==> src/rtl/alu_result_fifo.sv <==
// Capture FIFO for ALU result words and their status flags, with a valid/ready drain
// and sticky carry/overflow summary bits accumulated over accepted pushes.
module alu_result_fifo #(
  parameter int DEPTH = 4,
  parameter int WIDTH = 16
) (
  input  logic                       clk,
  input  logic                       rst_n,
  input  logic                       in_valid,
  output logic                       in_ready,
  input  logic [WIDTH-1:0]           z_in,
  input  logic                       sign_in,
  input  logic                       zero_in,
  input  logic                       carry_in,
  input  logic                       parity_in,
  input  logic                       overflow_in,
  output logic                       out_valid,
  input  logic                       out_ready,
  output logic [WIDTH-1:0]           z_out,
  output logic                       sign_out,
  output logic                       zero_out,
  output logic                       carry_out,
  output logic                       parity_out,
  output logic                       overflow_out,
  output logic [$clog2(DEPTH):0]     count,
  input  logic                       sticky_clr,
  output logic                       sticky_carry,
  output logic                       sticky_overflow
);

  localparam int AW = $clog2(DEPTH);
  localparam int CW = AW + 1;
  localparam int EW = WIDTH + 5;

  logic [EW-1:0] mem_r [DEPTH];
  logic [AW-1:0] wr_ptr_r;
  logic [AW-1:0] rd_ptr_r;
  logic [CW-1:0] count_r;
  logic          sticky_carry_r;
  logic          sticky_overflow_r;

  logic          push_s;
  logic          pop_s;
  logic          full_s;
  logic          empty_s;
  logic [EW-1:0] head_s;

  // Handshake status comes from registered state only, never from out_ready.
  always_comb begin
    full_s  = (count_r == CW'(DEPTH));
    empty_s = (count_r == {CW{1'b0}});
    push_s  = in_valid & ~full_s;
    pop_s   = out_ready & ~empty_s;
  end

  // Entry storage; contents are never reset because outputs are masked while empty.
  always_ff @(posedge clk) begin
    if (push_s) begin
      mem_r[wr_ptr_r] <= {sign_in, zero_in, carry_in, parity_in, overflow_in, z_in};
    end
  end

  // Pointers and occupancy; a simultaneous push and pop leaves the count unchanged.
  always_ff @(posedge clk or negedge rst_n) begin
    if (!rst_n) begin
      wr_ptr_r <= {AW{1'b0}};
      rd_ptr_r <= {AW{1'b0}};
      count_r  <= {CW{1'b0}};
    end else begin
      if (push_s) begin
        wr_ptr_r <= wr_ptr_r + AW'(1);
      end
      if (pop_s) begin
        rd_ptr_r <= rd_ptr_r + AW'(1);
      end
      case ({push_s, pop_s})
        2'b10:   count_r <= count_r + CW'(1);
        2'b01:   count_r <= count_r - CW'(1);
        default: count_r <= count_r;
      endcase
    end
  end

  // Sticky summary bits: a setting push in the same cycle overrides a clear.
  always_ff @(posedge clk or negedge rst_n) begin
    if (!rst_n) begin
      sticky_carry_r    <= 1'b0;
      sticky_overflow_r <= 1'b0;
    end else begin
      sticky_carry_r    <= (sticky_carry_r & ~sticky_clr) | (push_s & carry_in);
      sticky_overflow_r <= (sticky_overflow_r & ~sticky_clr) | (push_s & overflow_in);
    end
  end

  // Head entry presented directly from storage, forced to zero while empty.
  always_comb begin
    if (empty_s) begin
      head_s = {EW{1'b0}};
    end else begin
      head_s = mem_r[rd_ptr_r];
    end
  end

  assign in_ready        = ~full_s;
  assign out_valid       = ~empty_s;
  assign count           = count_r;
  assign sticky_carry    = sticky_carry_r;
  assign sticky_overflow = sticky_overflow_r;
  assign z_out           = head_s[WIDTH-1:0];
  assign overflow_out    = head_s[WIDTH];
  assign parity_out      = head_s[WIDTH+1];
  assign carry_out       = head_s[WIDTH+2];
  assign zero_out        = head_s[WIDTH+3];
  assign sign_out        = head_s[WIDTH+4];

endmodule

==> config.mk <==
export PLATFORM = asap7
export DESIGN_NAME = alu_result_fifo
export DESIGN_NICKNAME = d
export VERILOG_FILES = /design/src/rtl/alu_result_fifo.sv
export SDC_FILE = /design/constraint.sdc
export NUM_CORES = 1
export LEC_CHECK = 0
export BUFFER_PORTS_ARGS = -buffer_cell BUFx2_ASAP7_75t_R
export CAP_MARGIN = 20
export CORE_MARGIN = 2.5
export CORE_UTILIZATION = 50
export CORNER = BC
export CTS_CLUSTER_SIZE = 20
export DETAILED_ROUTE_END_ITERATION = 7
export PLACE_DENSITY = 0.67
export SYNTH_ARGS = -nofsm -noshare
export SYNTH_HDL_FRONTEND = slang
export SYNTH_SLANG_ARGS = --single-unit
==> constraint.sdc <==
# times in ps, capacitances in fF
create_clock -name clk -period 355 [get_ports clk]
set_input_delay 0 -clock clk [delete_from_list [all_inputs] [get_ports clk]]
set_output_delay 0 -clock clk [all_outputs]
set_load 2 [all_outputs]
==> asap7_excerpts/config.mk <==
# Excerpt of asap7/config.mk
# The design's config.mk overrides what is set with ?=.
export DONT_USE_CELLS          = *x1p*_ASAP7* *xp*_ASAP7*
export DONT_USE_CELLS          += SDF* ICG*
export PLACE_DENSITY ?= 0.60
export MIN_ROUTING_LAYER       ?= M2
export MIN_CLK_ROUTING_LAYER   ?= M4
export MAX_ROUTING_LAYER       ?= M7
==> asap7_excerpts/tech.lef <==
# Excerpt of asap7/lef/asap7_tech_1x_201209.lef
LAYER M1
  TYPE ROUTING ;
  DIRECTION VERTICAL ;
  PITCH 0.036 ;
  WIDTH 0.018 ;
END M1
LAYER M2
  TYPE ROUTING ;
  DIRECTION HORIZONTAL ;
  WIDTH 0.018 ;
  PITCH 0.045 0.036 ;
END M2
LAYER M3
  TYPE ROUTING ;
  DIRECTION VERTICAL ;
  PITCH 0.036 ;
  WIDTH 0.018 ;
END M3
LAYER M4
  TYPE ROUTING ;
  DIRECTION HORIZONTAL ;
  PITCH 0.048 ;
  WIDTH 0.024 ;
END M4
LAYER M5
  TYPE ROUTING ;
  DIRECTION VERTICAL ;
  PITCH 0.048 ;
  WIDTH 0.024 ;
END M5
LAYER M6
  TYPE ROUTING ;
  DIRECTION HORIZONTAL ;
  PITCH 0.064 ;
  WIDTH 0.032 ;
END M6
LAYER M7
  TYPE ROUTING ;
  DIRECTION VERTICAL ;
  PITCH 0.064 ;
  WIDTH 0.032 ;
  TYPE ROUTING ;
  DIRECTION VERTICAL ;
END M7
# Excerpt of asap7/lef/asap7sc7p5t_28_R_1x_220121a.lef
SITE asap7sc7p5t
  CLASS CORE ;
  SIZE 0.054 BY 0.270 ;
END asap7sc7p5t
==> asap7_excerpts/setRC.tcl <==
# Excerpt of asap7/setRC.tcl
# Resistance in kohm and capacitance in fF, per um of wire. Final timing uses extracted values instead.
set_layer_rc -layer M2 -resistance 4.62311E-02 -capacitance 1.84542E-01
set_layer_rc -layer M3 -resistance 3.63251E-02 -capacitance 1.53955E-01
set_layer_rc -layer M4 -resistance 2.03083E-02 -capacitance 1.89434E-01
set_layer_rc -layer M5 -resistance 1.93005E-02 -capacitance 1.71593E-01
set_layer_rc -layer M6 -resistance 1.18619E-02 -capacitance 1.76146E-01
set_layer_rc -layer M7 -resistance 1.25311E-02 -capacitance 1.47030E-01
set_wire_rc -signal -resistance 3.23151E-02 -capacitance 1.73323E-01
set_wire_rc -clock -resistance 5.13971E-02 -capacitance 1.44549E-01
==> asap7_excerpts/cells.lib <==
/* Excerpt of the cell library that the flow read, with its values unchanged. Cells: for some kinds
   of gate, the type with the most instances after synthesis of the first run. Some cells of the
   worst setup path after layout of the first run are included. Some of that path's arcs have their
   delay table, in full. The other tables are samples, cut to their first index points. Units and
   nominal conditions, the same in each file, are given once. Everything else is left out. */
/* asap7/lib/NLDM/asap7sc7p5t_INVBUF_RVT_FF_nldm_220122.lib.gz */
library (asap7sc7p5t_INVBUF_RVT_FF_nldm_211120) {
  delay_model : table_lookup;
  capacitive_load_unit (1,ff);
  leakage_power_unit : "1pW";
  time_unit : "1ps";
  voltage_unit : "1V";
  nom_temperature : 0;
  nom_voltage : 0.77;
  operating_conditions (PVT_0P77V_0C) {
    process : 1;
    temperature : 0;
    voltage : 0.77;
  }
  lu_table_template (delay_template_7x7_x1) {
    variable_1 : input_net_transition;
    variable_2 : total_output_net_capacitance;
  }
  cell (INVx1_ASAP7_75t_R) {
    area : 0.04374;
    leakage_power () {
      value : 32.6162;
    }
    pin (Y) {
      direction : output;
      function : "!A";
    }
    pin (A) {
      direction : input;
      capacitance : 0.683716;
    }
  }
  cell (INVx8_ASAP7_75t_R) {
    area : 0.1458;
    pin (Y) {
      direction : output;
      function : "!A";
      timing () {
        related_pin : "A";
        timing_sense : negative_unate;
        timing_type : combinational;
        cell_fall (delay_template_7x7_x1) {
          index_1 ("5, 10, 20, 40, 80, 160, 320");
          index_2 ("5.76, 11.52, 23.04, 46.08, 92.16, 184.32, 368.64");
          values ( \
            "4.8366, 6.60901, 10.0944, 17.0118, 30.8468, 58.4511, 113.725", \
            "6.00234, 8.15963, 11.6302, 18.565, 32.3696, 59.9552, 115.215", \
            "7.46872, 10.2705, 14.617, 21.7422, 35.5869, 63.1421, 118.314", \
            "9.21473, 13.0636, 18.8687, 27.6651, 41.8459, 69.6262, 124.826", \
            "11.3809, 16.4368, 24.1004, 35.7921, 53.5807, 82.2473, 137.566", \
            "13.6528, 20.3483, 30.635, 45.8845, 69.8465, 105.861, 163.251", \
            "15.2067, 24.2794, 37.967, 58.9775, 90.5901, 137.762, 209.505" \
          );
        }
      }
    }
    pin (A) {
      direction : input;
      capacitance : 5.12139;
    }
  }
}
/* asap7/lib/NLDM/asap7sc7p5t_OA_RVT_FF_nldm_211120.lib.gz */
library (asap7sc7p5t_OA_RVT_FF_nldm_211120) {
  cell (OA211x2_ASAP7_75t_R) {
    area : 0.11664;
    leakage_power () {
      value : 109.87;
    }
    pin (Y) {
      direction : output;
      function : "(A1 * B * C) + (A2 * B * C)";
    }
    pin (A1) {
      direction : input;
      capacitance : 0.541166;
    }
    pin (A2) {
      direction : input;
      capacitance : 0.570419;
    }
    pin (B) {
      direction : input;
      capacitance : 0.437017;
    }
    pin (C) {
      direction : input;
      capacitance : 0.447261;
    }
  }
}
/* asap7/lib/NLDM/asap7sc7p5t_SIMPLE_RVT_FF_nldm_211120.lib.gz */
library (asap7sc7p5t_SIMPLE_RVT_FF_nldm_250407) {
  lu_table_template (delay_template_7x7) {
    variable_1 : input_net_transition;
    variable_2 : total_output_net_capacitance;
  }
  power_lut_template (power_template_7x7) {
    variable_1 : input_transition_time;
    variable_2 : total_output_net_capacitance;
  }
  cell (NAND2x1_ASAP7_75t_R) {
    area : 0.08748;
    cell_leakage_power : 73.0228;
    leakage_power () {
      value : 73.0228;
    }
    pin (Y) {
      direction : output;
      function : "(!A) + (!B)";
      internal_power () {
        related_pin : "B";
        rise_power (power_template_7x7) {
          index_1 ("5, 10");
          index_2 ("0.72, 1.44");
          values ( \
            "0.258992, 0.283162", \
            "0.236216, 0.257186" \
          );
        }
      }
    }
    pin (A) {
      direction : input;
      capacitance : 1.07898;
    }
    pin (B) {
      direction : input;
      capacitance : 1.08055;
    }
  }
  cell (OR3x1_ASAP7_75t_R) {
    area : 0.08748;
    pin (Y) {
      direction : output;
      function : "(A) + (B) + (C)";
      timing () {
        related_pin : "B";
        timing_sense : positive_unate;
        timing_type : combinational;
        cell_fall (delay_template_7x7) {
          index_1 ("5, 10, 20, 40, 80, 160, 320");
          index_2 ("0.72, 1.44, 2.88, 5.76, 11.52, 23.04, 46.08");
          values ( \
            "19.2169, 21.7814, 26.0397, 33.4254, 47.1044, 73.8192, 127.044", \
            "20.2748, 22.8326, 27.0857, 34.4821, 48.1633, 74.8882, 128.115", \
            "22.4748, 25.0305, 29.2927, 36.6892, 50.3726, 77.0935, 130.352", \
            "25.9875, 28.6273, 33.0291, 40.5594, 54.3197, 81.0686, 134.302", \
            "31.447, 34.216, 38.7115, 46.3394, 60.2711, 87.1582, 140.417", \
            "40.3625, 43.3191, 47.9924, 55.8124, 69.782, 96.7108, 150.181", \
            "54.7927, 58.0733, 63.2417, 71.4313, 85.6963, 112.686, 165.906" \
          );
        }
      }
    }
    pin (A) {
      direction : input;
      capacitance : 0.653695;
    }
    pin (B) {
      direction : input;
      capacitance : 0.613187;
    }
    pin (C) {
      direction : input;
      capacitance : 0.646268;
    }
  }
}
/* asap7/lib/NLDM/asap7sc7p5t_SEQ_RVT_FF_nldm_220123.lib */
library (asap7sc7p5t_SEQ_RVT_FF_nldm_220123) {
  power_lut_template (passive_power_template_7x1) {
    variable_1 : input_transition_time;
  }
  cell (DFFHQNx1_ASAP7_75t_R) {
    area : 0.2916;
    leakage_power () {
      value : 150.698;
    }
    pin (QN) {
      direction : output;
      function : "IQN";
    }
    pin (CLK) {
      direction : input;
      capacitance : 0.52201;
      internal_power () {
        when : "(!D * !QN)";
        fall_power (passive_power_template_7x1) {
          index_1 ("5, 10");
          values ( \
            "0.729938, 0.724046" \
          );
        }
      }
    }
    pin (D) {
      direction : input;
      capacitance : 0.62135;
    }
    ff (IQN,IQNN) {
      clocked_on : "CLK";
      next_state : "!D";
    }
  }
}
Use of the excerpt's cells after synthesis of the first run
instances and area
  library cell                   number  total area (um2)
  DFFHQNx1                       84      24.494
  INVx1                          72      3.149
  NAND2x1                        66      5.774
  OA211x2                        44      5.132
  OR3x1                          5       0.437
  INVx8                          1       0.146
  types not in the excerpt (24)  249     27.294
  total                          521     66.426

Worst setup path after layout of the first run, arc by arc
With extracted wires. A load is pins plus wire; the timer also models wire resistance, so a delay can differ from the table's value at that load.

launch
  path kind = register -> output
  clock arrival at the launching flip-flop = 47.9 ps

arc by arc
  library cell  pins       edge in and out  input wire delay (ps)  input slew (ps)  fanout  load (fF)  cell delay (ps)
  DFFASRHQNx1   CLK -> QN  rise -> rise     0.0                    19.0             7       10.91      74.1
  INVx8         A -> Y     rise -> fall     1.1                    76.2             5       4.23       9.8
  OR3x1         B -> Y     fall -> fall     0.5                    14.7             24      22.35      71.0
  OA21x2        B -> Y     fall -> fall     6.4                    124.1            1       1.27       32.6
  BUFx2         A -> Y     fall -> fall     0.2                    9.7              1       2.22       16.0

end of the path
  arrival = 259.8 ps
  data required time = 355.0 ps
  slack = 95.2 ps

==> insert_results.sql, run 1 <==
INSERT INTO impl_metrics (metric_group, metric, value, unit) VALUES
('timing', 'grt_setup_unrepaired', 'false', ''),
('timing', 'finalSetupViolations', '0', ''),
('clock_network', 'clk_root_buffer_cell', 'BUFx4_ASAP7_75t_R', ''),
('global_routing', 'first_global_vias', '4738', ''),
('drt', 'routedWlPerCell', '1.94', 'um'),
('run', 'timing.max_cap.violations', '0', ''),
('yosys', 'synth_area', '66.4', 'sq um'),
('timing', 'fin_tns_setup', '0', 'ps'),
('pwr', 'peakVddDrop', '7.23', 'mV'),
('drt', 'route.final.wire_length', '1430', 'um'),
('hold_path', 'worst_hold_path_type', 'in2reg', ''),
('worst_setup_path', 'reg2reg_slack', '101', 'ps'),
('worst_setup_path', 'worst_setup_path_start_kind', 'flip-flop', ''),
('outcome', 'outcome', 'complete, no violations', ''),
('floorplanning', 'die-height', '16.5', 'um'),
('place', 'numPortBuffers', '53', ''),
('final_layout', 'final_layout_size_suffix_gt1_share', '46.4', '%'),
('final_layout', 'instances_no_fill', '740', ''),
('clock_network', 'cts_hold_repair.buffers', '98', ''),
('clock_network', 'number_of_buffers_created_by_cts', '9', ''),
('timing', 'slew_viol_final', '0', ''),
('final_layout', 'layout.cells.most_common', 'BUFx2_ASAP7_75t_R', ''),
('clock_network', 'worst_setup_hold_path_clk_slew', '19', 'ps'),
('worst_setup_path', 'crit_fanout', '24', ''),
('yosys', 'mean_syn_cell_area', '0.127', 'sq um'),
('drt', 'vias', '5056', ''),
('drt', 'detail-route-antenna-nets', '0', ''),
('floorplanning', 'fp.coreArea', '127', 'sq um'),
('global_routing', 'grt_pass1_wl', '2290', 'um'),
('timing', 'report.final.hold_viol_count', '0', ''),
('worst_setup_path', 'criticalPathCategory', 'reg2out', ''),
('place', 'placedCellCount', '626', ''),
('worst_setup_path', 'cp-startpoint', 'count[0]', ''),
('timing', 'max-slew-margin-rel', '52.3', '%'),
('worst_setup_path', 'worst-endpoint-arrival', '260', 'ps'),
('timing', 'post-route-period-util', '73.2', '%'),
('yosys', 'synth.lib_cells_used.distinct', '30', ''),
('pwr', 'leak_pwr', '45.2', 'nW'),
('pwr', 'power_density', '29900', 'mW/mm^2'),
('worst_setup_path', 'critPathRequiredTime', '355', 'ps'),
('floorplanning', 'floorplan.rows', '41', ''),
('worst_setup_path', 'reg2reg_from', 'count[0]', ''),
('drt', 'drt-initial-drc-count', '130', ''),
('floorplanning', 'initial_core_util', '52.4', '%'),
('yosys', 'synthesis.instances', '521', ''),
('drt', 'drt_drc_violations_left', '0', ''),
('final_layout', 'layout-area-overhead-vs-synth', '18.0', '%'),
('final_layout', 'layout.filler_cells', '721', ''),
('timing', 'period_minus_slack', '260', 'ps'),
('yosys', 'yosys_register_bits', '93', ''),
('timing', 'clock-skew-final', '2.54', 'ps'),
('final_layout', 'regArea', '27.9', 'sq um'),
('worst_setup_path', 'crit_path_end_kind', 'primary output', ''),
('timing', 'fmax', '3850', 'MHz'),
('final_layout', 'multi_input_area', '30.8', 'sq um'),
('hold_path', 'worst_hold_path_startpoint', 'z_in[10]', ''),
('global_routing', 'grt_max_degree', '45', ''),
('global_routing', 'global_route.usage.total', '6.53', '%'),
('place', 'globalplace.congestion', '0.517', ''),
('clock_network', 'cts-resized-gates', '0', ''),
('clock_network', 'max_h_tree_level', '3', ''),
('final_layout', 'final_nets', '680', ''),
('yosys', 'netlist.top_cell.by_area', 'DFFHQNx1_ASAP7_75t_R', ''),
('floorplanning', 'chipWidth', '16.5', 'um'),
('clock_network', 'clock_tree_from_tritoncts', 'done', ''),
('yosys', 'yosys_warnings', '1', ''),
('final_layout', 'mostFrequentLayoutCells', '154 x BUFx2_ASAP7_75t_R, 84 x DFFHQNx1_ASAP7_75t_R, 72 x INVx1_ASAP7_75t_R, 66 x NAND2x1_ASAP7_75t_R, 44 x OA211x2_ASAP7_75t_R', ''),
('global_routing', 'grt_remaining_overflow', '0', ''),
('yosys', 'synth.yosys.seq_area_share', '42.0', '%'),
('drt', 'firstDrtPassIters', '4', ''),
('drt', 'post_drt_via_cell_ratio', '6.83', ''),
('timing', 'worstMarginPinSlew', '153', 'ps'),
('floorplanning', 'number_of_top_level_pins', '54', ''),
('final_layout', 'n_antenna_cell', '0', ''),
('yosys', 'post-synth-top-area-fraction', '36.9', '%'),
('clock_network', 'cts_sinks', '93', ''),
('clock_network', 'longest_clk_path_bufs', '2', ''),
('clock_network', 'clock_latency_late_sink', '48', 'ps'),
('yosys', 'synth.area.top_cells', 'DFFHQNx1_ASAP7_75t_R 37%, NAND2x1_ASAP7_75t_R 8.7%, OA211x2_ASAP7_75t_R 7.7%', ''),
('place', 'dp_hpwl', '858', 'um'),
('clock_network', 'cts_post_setup_buffers_inserted', '0', ''),
('floorplanning', 'design.die.area', '273', 'sq um');
[state kept, by name (all words and copies together) (netlist names)]
signal,count
count,3
mem_r,84
rd_ptr_r,2
sticky_carry,1
sticky_overflow,1
wr_ptr_r,2
[cell type report]
class                      instances  area share, %
multi-input combinational        305           39.3
sequential                        93           35.6
timing repair buffer             161           15.1
inverter                          75           4.37
tap                               82           3.05
clock buffer                      15           2.10
tie                                9          0.502
[synth_stat cells]
cell type and n:
AO21x2_ASAP7_75t_R 31, NAND3x2_ASAP7_75t_R 1, DFFASRHQNx1_ASAP7_75t_R 9, AO31x2_ASAP7_75t_R 1, AO32x1_ASAP7_75t_R 3, AND3x1_ASAP7_75t_R 23, XNOR2x2_ASAP7_75t_R 3, AOI21x1_ASAP7_75t_R 5
AND4x1_ASAP7_75t_R 42, NOR2x1_ASAP7_75t_R 2, BUFx2_ASAP7_75t_R 37, NAND3x1_ASAP7_75t_R 2, INVx1_ASAP7_75t_R 72, NAND2x2_ASAP7_75t_R 1, NAND2x1_ASAP7_75t_R 66, AND2x2_ASAP7_75t_R 1
INVx2_ASAP7_75t_R 1, BUFx12f_ASAP7_75t_R 2, OR3x1_ASAP7_75t_R 5, BUFx3_ASAP7_75t_R 2, OA211x2_ASAP7_75t_R 44, BUFx6f_ASAP7_75t_R 6, OA21x2_ASAP7_75t_R 42, INVx3_ASAP7_75t_R 1
TIEHIx1_ASAP7_75t_R 1, OR2x2_ASAP7_75t_R 1, AO21x1_ASAP7_75t_R 31, INVx8_ASAP7_75t_R 1, OA31x2_ASAP7_75t_R 1, DFFHQNx1_ASAP7_75t_R 84
[critical path, stage by stage (launching register included)]
cell and delay [ps]:
DFFASRHQNx1_ASAP7_75t_R 74, INVx8_ASAP7_75t_R 10, OR3x1_ASAP7_75t_R 71, OA21x2_ASAP7_75t_R 33
BUFx2_ASAP7_75t_R 16
[per-stage QoR]
stage | hold slack (ps) | util (%) | cell area (sq um) | worst slack [ps] | power, mW
final | 2.68 | 61.9 | 78.4 | 95.2 | 2.34
after global placement | 5.07 | 54.9 | 69.5 | 108 | 2.05
after CTS | 0.121 | 61.8 | 78.3 | 95.5 | 2.35
after floorplan | -16.9 | - | 66.8 | 176 | 1.88
after global routing | 0.512 | 61.9 | 78.4 | 86.1 | 2.43
after detailed placement | 5.00 | 54.9 | 69.5 | 105 | 2.06
[kinds of logic after synthesis]
logic type | Yosys count | share of synthesized area, %
flip-flops | 93 | 42.0
buffers and inverters | 122 | 11.6
AND/OR/NAND/NOR | 144 | 20.5
other | 1 | 0.0658
XOR/XNOR | 3 | 0.724
AO/OA/AOI/OAI | 158 | 25.1
[metal layers]
metal | part of all wire [%] | track usage, % | routed length, um | vias to the layer above
M1 | - | - | - | 2023
M2 | 39 | 14.4 | 559 | 2735
M3 | 48 | 13.1 | 690 | 256
M4 | 9.1 | 2.05 | 131 | 42
M5 | 3.6 | 2.11 | 51 | 0
M6 | 0 | 0 | 0 | 0
M7 | 0 | 0 | 0 | -
[final timing paths]
check | endpoint | cells past startpoint
max | overflow_out | 4
max reg2reg | mem_r[2][19] | 4
max in group asynchronous | wr_ptr_r[1] | 6
min | mem_r[2][10] | 5
min in group asynchronous | rd_ptr_r[0] | 6
min reg2reg | mem_r[1][9] | 1
[power by group]
group          internal [mW]  switching, mW  leakage, nW  total [mW]
Combinational          0.661          0.590         30.0        1.25
Sequential             0.733          0.125         13.9       0.858
Clock                  0.107          0.127         1.26       0.234
Total                   1.50          0.842         45.2        2.34
No activity file was read; power rests on OpenSTA's default activity.
==> inputs of run 2 (changes only) <==
ABC_AREA = 1   (was unset)
PLACE_DENSITY = 0.7   (was 0.67)
clock period = 220 ps   (was 355 ps; I/O delays follow)
==> insert_results.sql, run 2 <==
INSERT INTO impl_metrics (metric_group, metric, value, unit) VALUES
('pwr', 'comb_power_share', '55.6', '%'),
('pwr', 'power.net_switching', '1.66', 'mW'),
('global_routing', 'grt.m4_usage', '2.60', '%'),
('final_layout', 'layout.cells.most_common', 'AO21x1_ASAP7_75t_R', ''),
('drt', 'post_drt_via_cell_ratio', '7.00', ''),
('clock_network', 'worst_setup_hold_path_clk_slew', '23', 'ps'),
('place', 'numPortBuffers', '53', ''),
('final_layout', 'mostFrequentLayoutCells', '168 x AO21x1_ASAP7_75t_R, 151 x BUFx2_ASAP7_75t_R, 88 x OAI21x1_ASAP7_75t_R, 84 x DFFHQNx1_ASAP7_75t_R, 34 x INVx1_ASAP7_75t_R', ''),
('worst_setup_path', 'crit_path_end_kind', 'primary output', ''),
('clock_network', 'cts_sinks', '93', ''),
('clock_network', 'longest_clk_path_bufs', '2', ''),
('global_routing', 'grt_max_degree', '44', ''),
('floorplanning', 'die-height', '16.3', 'um'),
('worst_setup_path', 'criticalPathCategory', 'reg2out', ''),
('global_routing', 'grt_use_m3', '14.3', '%'),
('worst_setup_path', 'r2r_end', 'mem_r[2][17]', ''),
('timing', 'holdWs', '1.96', 'ps'),
('floorplanning', 'design.die.area', '266', 'sq um'),
('pwr', 'power.switching_fraction', '40.0', '%'),
('timing', 'postLayoutSetupSlackWorst', '6.35', 'ps'),
('yosys', 'netlist.top_cell.by_area', 'DFFHQNx1_ASAP7_75t_R', ''),
('final_layout', 'layout-area-overhead-vs-synth', '22.4', '%'),
('worst_setup_path', 'cp-startpoint', 'rd_ptr_r[1]', ''),
('floorplanning', 'fp.coreArea', '124', 'sq um'),
('final_layout', 'largest_register_ffs', '84', ''),
('global_routing', 'top_usage_layer', 'M3', ''),
('place', 'dp_hpwl', '916', 'um'),
('pwr', 'total_power', '4.14', 'mW'),
('timing', 'finalSetupViolations', '0', ''),
('worst_setup_path', 'critPathCapture', 'z_out[10]', ''),
('drt', 'm4_length', '184', 'um'),
('drt', 'wl_m2', '506', 'um'),
('timing', 'worstMarginPinSlew', '76.9', 'ps'),
('final_layout', 'layout.filler_cells', '654', ''),
('yosys', 'synthesis.instances', '475', ''),
('place', 'globalplace.congestion', '0.533', ''),
('clock_network', 'max_h_tree_level', '3', ''),
('yosys', 'mean_syn_cell_area', '0.135', 'sq um'),
('worst_setup_path', 'worstRegToRegCells', '8', ''),
('yosys', 'synth.lib_cells_used.distinct', '21', ''),
('yosys', 'asyncSetResetFlopFracSynth', '9.68', '%'),
('worst_setup_path', 'critPathRequiredTime', '220', 'ps'),
('drt', 'routedWlPerCell', '2.07', 'um'),
('pwr', 'power.share.sequential', '34.4', '%'),
('pwr', 'power_report.internal_total', '2.48', 'mW'),
('clock_network', 'number_of_buffers_created_by_cts', '9', ''),
('place', 'preCtsSetupSlack', '19.6', 'ps'),
('timing', 'slew_viol_final', '0', ''),
('drt', 'drt_drc_violations_left', '0', ''),
('global_routing', 'grt_pass1_wl', '2360', 'um'),
('global_routing', 'grt_remaining_overflow', '0', ''),
('floorplanning', 'floorplan.rows', '41', ''),
('timing', 'period_minus_slack', '214', 'ps'),
('outcome', 'outcome', 'complete, no violations', ''),
('worst_setup_path', 'reg2reg_slack', '8', 'ps'),
('yosys', 'synth_top_flop_cell', 'DFFHQNx1_ASAP7_75t_R', ''),
('hold_path', 'worst_hold_path_type', 'in2reg', ''),
('timing', 'post-route-period-util', '97.1', '%'),
('timing', 'report.final.hold_viol_count', '0', ''),
('pwr', 'peakVddDrop', '23.7', 'mV'),
('pwr', 'p_clk_share', '10.0', '%'),
('yosys', 'yosys.area_share.simple', '2.73', '%'),
('final_layout', 'largest_register', 'mem_r', ''),
('drt', 'route.final.wire_length', '1480', 'um'),
('yosys', 'synth_compound_area_share', '43.5', '%'),
('yosys', 'yosys-top-cells-count', '168 x AO21x1_ASAP7_75t_R, 88 x OAI21x1_ASAP7_75t_R, 84 x DFFHQNx1_ASAP7_75t_R', ''),
('drt', 'firstDrtPassIters', '4', ''),
('yosys', 'yosys.cell_count.top_type', 'AO21x1_ASAP7_75t_R', ''),
('yosys', 'yosys_register_bits', '93', ''),
('timing', 'grt_setup_unrepaired', 'false', ''),
('drt', 'dr_wl_m3', '736', 'um'),
('drt', 'drt-initial-drc-count', '110', ''),
('pwr', 'power_density', '52800', 'mW/mm^2'),
('global_routing', 'global_route.usage.total', '6.84', '%'),
('yosys', 'synth-adder-area-share', '0', '%'),
('floorplanning', 'initial_core_util', '51.5', '%'),
('final_layout', 'final_layout_size_suffix_gt1_share', '32.0', '%'),
('floorplanning', 'number_of_top_level_pins', '54', ''),
('global_routing', 'first_global_vias', '4807', ''),
('final_layout', 'n_antenna_cell', '0', ''),
('timing', 'max-slew-margin-rel', '76.0', '%'),
('global_routing', 'grt.m2_usage', '14.0', '%'),
('floorplanning', 'chipWidth', '16.3', 'um'),
('worst_setup_path', 'reg2reg_from', 'count[1]', ''),
('worst_setup_path', 'crit_fanout', '42', ''),
('worst_setup_path', 'worst_setup_path_start_kind', 'flip-flop', ''),
('clock_network', 'clock_latency_late_sink', '49', 'ps'),
('yosys', 'dominant_combinational_cell_family_by_area_after_synthesis', 'compound AO/OA/AOI/OAI gates', ''),
('yosys', 'yosys_warnings', '1', ''),
('pwr', 'leak_pwr', '39.3', 'nW'),
('timing', 'fin_tns_setup', '0', 'ps'),
('yosys', 'synth.yosys.seq_area_share', '43.6', '%'),
('drt', 'vias', '4991', ''),
('yosys', 'synthXorXnorAreaFrac', '2.00', '%'),
('yosys', 'post-synth-top-area-fraction', '38.3', '%'),
('timing', 'fmax', '4680', 'MHz'),
('clock_network', 'clock_tree_from_tritoncts', 'done', ''),
('yosys', 'synth.area.top_cells', 'DFFHQNx1_ASAP7_75t_R 38%, AO21x1_ASAP7_75t_R 23%, OAI21x1_ASAP7_75t_R 16%', ''),
('worst_setup_path', 'worst-endpoint-arrival', '214', 'ps'),
('yosys', 'synth_area', '64.0', 'sq um'),
('final_layout', 'final_nets', '652', ''),
('clock_network', 'clk_root_buffer_cell', 'BUFx4_ASAP7_75t_R', ''),
('drt', 'detail-route-antenna-nets', '0', ''),
('run', 'timing.max_cap.violations', '0', ''),
('timing', 'clock-skew-final', '3.21', 'ps');
run 2: worst max-delay path, stage by stage, from the launching register on:
cell,delay (ps)
DFFASRHQNx1_ASAP7_75t_R,47
BUFx4f_ASAP7_75t_R,32
AO21x1_ASAP7_75t_R,27
AO21x1_ASAP7_75t_R,18
AOI21x1_ASAP7_75t_R,9
BUFx2_ASAP7_75t_R,18
run 2: power groups by stage:
| stage | sequential [mW] | clock, mW | combinational, mW |
|---|---|---|---|
| 4_1_cts | 1.42 | 0.417 | 2.31 |
| 2_1_floorplan | 1.44 | 0 | 1.86 |
| 6_report | 1.42 | 0.416 | 2.30 |
| 5_1_grt | 1.44 | 0.435 | 2.42 |
| 3_5_place_dp | 1.46 | 0 | 2.21 |
| 3_3_place_gp | 1.45 | 0 | 2.18 |
run 2: timing repair:
item	CTS	global route
setup buffers	2	0
hold endpoints to repair	100	4
resized for setup	0	4
hold buffers	95	3
endpoints found under the setup margin	14	26
cloned	0	0
run 2: area by class of cell:
type | count | area [sq um] | area share, %
multi-input cells | 306 | 30.9 | 39.4
clock inverters | 6 | 0.714 | 0.912
well taps | 82 | 2.39 | 3.05
clock buffers | 10 | 1.36 | 1.73
repair buffers | 171 | 13.1 | 16.7
tie cells | 9 | 0.394 | 0.502
flip-flops and latches | 93 | 27.9 | 35.6
inverters | 36 | 1.60 | 2.05
run 2: cell families (layout without fill, tap and decap cells):
group / count (synthesis) / count (layout)
xor gates and xnor gates: 8 / 8
buffers and inverters: 75 / 223
and+or+nand+nor: 17 / 17
AOI/OAI and AO/OA: 281 / 281
other: 1 / 9
DFF: 93 / 93
run 2: per-stage QoR:
step	instances	instance area [sq um]	utilization, %
3_3_place_gp	597	68.9	55.4
5_1_grt	713	78.4	63.0
6_report	713	78.4	63.0
2_1_floorplan	483	64.4	-
4_1_cts	710	78.0	62.8
3_5_place_dp	597	68.9	55.4
run 2: layer usage:
| metal | vias up | part of all wire, % |
|---|---|---|
| M7 | - | 0 |
| M2 | 2705 | 34 |
| M5 | 0 | 3.3 |
| M3 | 307 | 50 |
| M6 | 0 | 0 |
| M1 | 1933 | - |
| M4 | 46 | 12 |
run 2: how the worst min path moves through the flow:
stage,start,end,slack [ps],depth (start not counted)
2_1_floorplan,rst_n,count[0],-17,0
3_3_place_gp,rst_n,rd_ptr_r[1],5,1
3_5_place_dp,rst_n,rd_ptr_r[1],5,1
4_1_cts,z_in[11],mem_r[0][11],0.07,6
5_1_grt,z_in[9],mem_r[3][9],0.3,6
6_report,z_in[0],mem_r[3][0],2,6
==> inputs of run 3 (changes only) <==
PLACE_DENSITY = unset   (was 0.7)
PLACE_DENSITY_LB_ADDON = 0.1   (was unset)
RECOVER_POWER = 25   (was unset)
clock period = 190 ps   (was 220 ps; I/O delays follow)
==> insert_results.sql, run 3 (same netlist as run 2, synthesis figures left out) <==
INSERT INTO impl_metrics (metric_group, metric, value, unit) VALUES
('drt', 'drt-initial-drc-count', '75', ''),
('final_layout', 'largest_register', 'mem_r', ''),
('timing', 'worstMarginPinSlew', '60.2', 'ps'),
('global_routing', 'grt_pass1_wl', '2400', 'um'),
('place', 'dp_hpwl', '938', 'um'),
('drt', 'route.final.wire_length', '1540', 'um'),
('clock_network', 'clock_latency_late_sink', '47', 'ps'),
('clock_network', 'max_h_tree_level', '3', ''),
('floorplanning', 'fp.coreArea', '124', 'sq um'),
('place', 'numPortBuffers', '53', ''),
('floorplanning', 'chipWidth', '16.3', 'um'),
('worst_setup_path', 'cp_num_buf_inv', '3', ''),
('worst_setup_path', 'cpMaxStageDelayCell', 'DFFASRHQNx1_ASAP7_75t_R', ''),
('place', 'globalplace.congestion', '0.517', ''),
('timing', 'max-slew-margin-rel', '81.2', '%'),
('floorplanning', 'initial_core_util', '51.5', '%'),
('outcome', 'failed_checks', 'negative setup slack', ''),
('pwr', 'leak_pwr', '42.2', 'nW'),
('outcome', 'outcome', 'finished, violations left', ''),
('worst_setup_path', 'ordered_cell_list_for_the_critical_path', 'BUFx3 > BUFx12f > AO21x1 > AO21x1 > AOI21x1 > BUFx3', ''),
('final_layout', 'n_antenna_cell', '0', ''),
('worst_setup_path', 'criticalPathCategory', 'reg2out', ''),
('clock_network', 'worst_setup_hold_path_clk_slew', '21', 'ps'),
('timing', 'clock-skew-final', '2.17', 'ps'),
('drt', 'post_drt_via_cell_ratio', '7.02', ''),
('floorplanning', 'die-height', '16.3', 'um'),
('worst_setup_path', 'crit_path_end_kind', 'primary output', ''),
('drt', 'firstDrtPassIters', '3', ''),
('pwr', 'power_density', '62600', 'mW/mm^2'),
('clock_network', 'longest_clk_path_bufs', '2', ''),
('timing', 'fmax', '5080', 'MHz'),
('run', 'timing.max_cap.violations', '0', ''),
('worst_setup_path', 'worst-endpoint-arrival', '197', 'ps'),
('global_routing', 'grt_max_degree', '45', ''),
('place', 'preCtsSetupSlack', '17.5', 'ps'),
('floorplanning', 'number_of_top_level_pins', '54', ''),
('clock_network', 'clk_root_buffer_cell', 'BUFx4_ASAP7_75t_R', ''),
('global_routing', 'first_global_vias', '4628', ''),
('timing', 'slew_viol_final', '0', ''),
('timing', 'postLayoutSetupSlackWorst', '-6.87', 'ps'),
('final_layout', 'final_nets', '662', ''),
('floorplanning', 'design.die.area', '266', 'sq um'),
('drt', 'drt_drc_violations_left', '0', ''),
('worst_setup_path', 'critPathRequiredTime', '190', 'ps'),
('clock_network', 'clock_tree_from_tritoncts', 'done', ''),
('drt', 'detail-route-antenna-nets', '0', ''),
('final_layout', 'fin_util', '64.8', '%'),
('drt', 'vias', '5078', ''),
('hold_path', 'worst_hold_path_type', 'in2reg', ''),
('global_routing', 'grt_remaining_overflow', '0', ''),
('timing', 'report.final.hold_viol_count', '0', ''),
('worst_setup_path', 'critPathTopFamily', 'buffers and inverters', ''),
('drt', 'routedWlPerCell', '2.13', 'um'),
('clock_network', 'number_of_buffers_created_by_cts', '9', ''),
('final_layout', 'layout.cells.most_common', 'AO21x1_ASAP7_75t_R', ''),
('timing', 'period_minus_slack', '197', 'ps'),
('worst_setup_path', 'critical-path-max-stage-delay', '45', 'ps'),
('timing', 'finalSetupViolations', '21', ''),
('clock_network', 'cts_sinks', '93', ''),
('final_layout', 'final_layout_size_suffix_gt1_share', '33.5', '%'),
('worst_setup_path', 'crit_fanout', '11', ''),
('pwr', 'peakVddDrop', '28.6', 'mV'),
('timing', 'grt_setup_unrepaired', 'true', ''),
('final_layout', 'largest_register_ffs', '84', ''),
('final_layout', 'mostFrequentLayoutCells', '168 x AO21x1_ASAP7_75t_R, 117 x BUFx2_ASAP7_75t_R, 88 x OAI21x1_ASAP7_75t_R, 84 x DFFHQNx1_ASAP7_75t_R, 46 x BUFx3_ASAP7_75t_R', ''),
('worst_setup_path', 'worst_setup_path_start_kind', 'flip-flop', ''),
('final_layout', 'layout-area-overhead-vs-synth', '25.8', '%'),
('floorplanning', 'floorplan.rows', '41', ''),
('global_routing', 'global_route.usage.total', '7.05', '%'),
('timing', 'post-route-period-util', '104', '%');
-- run 3: cell types whose count changed in the layout (fill, tap and decap cells not counted), moves of 3 or more --
cell / previous run / this run
BUFx2_ASAP7_75t_R: 151 / 117
BUFx4f_ASAP7_75t_R: 3 / 6
BUFx3_ASAP7_75t_R: 13 / 46
BUFx6f_ASAP7_75t_R: 4 / 14
-- run 3: what timing repair did --
action | 4_1_cts | 5_1_grt
endpoints found under the hold margin | 101 | 4
hold buffers | 79 | 3
endpoints found under the setup margin | 21 | 22
setup buffers | 10 | 1
cloned | 7 | 0
resized for setup | 56 | 3
pin swaps | 20 | 1
-- run 3: routing by layer --
layer / global-route usage (%) / routed length [um] / up-vias
M7: 0 / 0 / -
M6: 0 / 0 / 0
M5: 2.11 / 47 / 0
M4: 2.21 / 171 / 37
M3: 14.1 / 750 / 304
M2: 15.8 / 570 / 2784
M1: - / - / 1953
-- run 3: worst register-to-register path, stage by stage, from the launching register on --
cell and delay (ps):
DFFASRHQNx1_ASAP7_75t_R 45, BUFx3_ASAP7_75t_R 17, NAND2x2_ASAP7_75t_R 7, OAI21x1_ASAP7_75t_R 20
NOR2x2_ASAP7_75t_R 20, BUFx6f_ASAP7_75t_R 22, AO21x1_ASAP7_75t_R 39, OAI21x1_ASAP7_75t_R 6
-- run 3: final timing paths --
| check | slack [ps] | depth (start not counted) | from | end |
|---|---|---|---|---|
| worst max-delay path | -7 | 6 | rd_ptr_r[1] | z_out[1] |
| worst min-delay path | 0.8 | 6 | z_in[0] | mem_r[1][0] |
| worst max register to register | 3 | 7 | count[0] | mem_r[3][4] |
| min in group asynchronous | 5 | 6 | rst_n | sticky_overflow |
| max in group asynchronous | 172 | 6 | rst_n | sticky_carry |
| worst min register to register | 43 | 2 | mem_r[2][0] | mem_r[2][0] |
-- run 3: through the flow --
step | hold WS [ps] | cells | TNS [ps] | power, mW | instance area, sq um
4_1_cts | 0.0497 | 719 | -91.3 | 5.05 | 80.2
3_3_place_gp | 5.01 | 607 | 0 | 4.28 | 69.9
2_1_floorplan | -16.9 | 483 | 0 | 3.82 | 64.4
3_5_place_dp | 4.93 | 607 | 0 | 4.30 | 69.9
6_report | 0.782 | 723 | -91.8 | 5.04 | 80.5
5_1_grt | 0.181 | 723 | -249 | 5.22 | 80.5
-- run 3: area by class of cell --
| cell class | instances | area, sq um |
|---|---|---|
| fillers | 664 | 43.8 |
| clock buffers | 14 | 1.53 |
| tie cells | 9 | 0.394 |
| clock inverters | 2 | 0.175 |
| well taps | 82 | 2.39 |
| inverters | 36 | 1.68 |
| repair buffers | 181 | 15.4 |
| multi-input cells | 306 | 31.0 |
| flip-flops and latches | 93 | 27.9 |
-- run 3: report_power, final --
| part | total, mW | switching, mW | internal [mW] |
|---|---|---|---|
| combinational | 2.95 | 1.50 | 1.45 |
| clock | 0.450 | 0.255 | 0.195 |
| sequential | 1.64 | 0.206 | 1.43 |
| total | 5.04 | 1.96 | 3.08 |
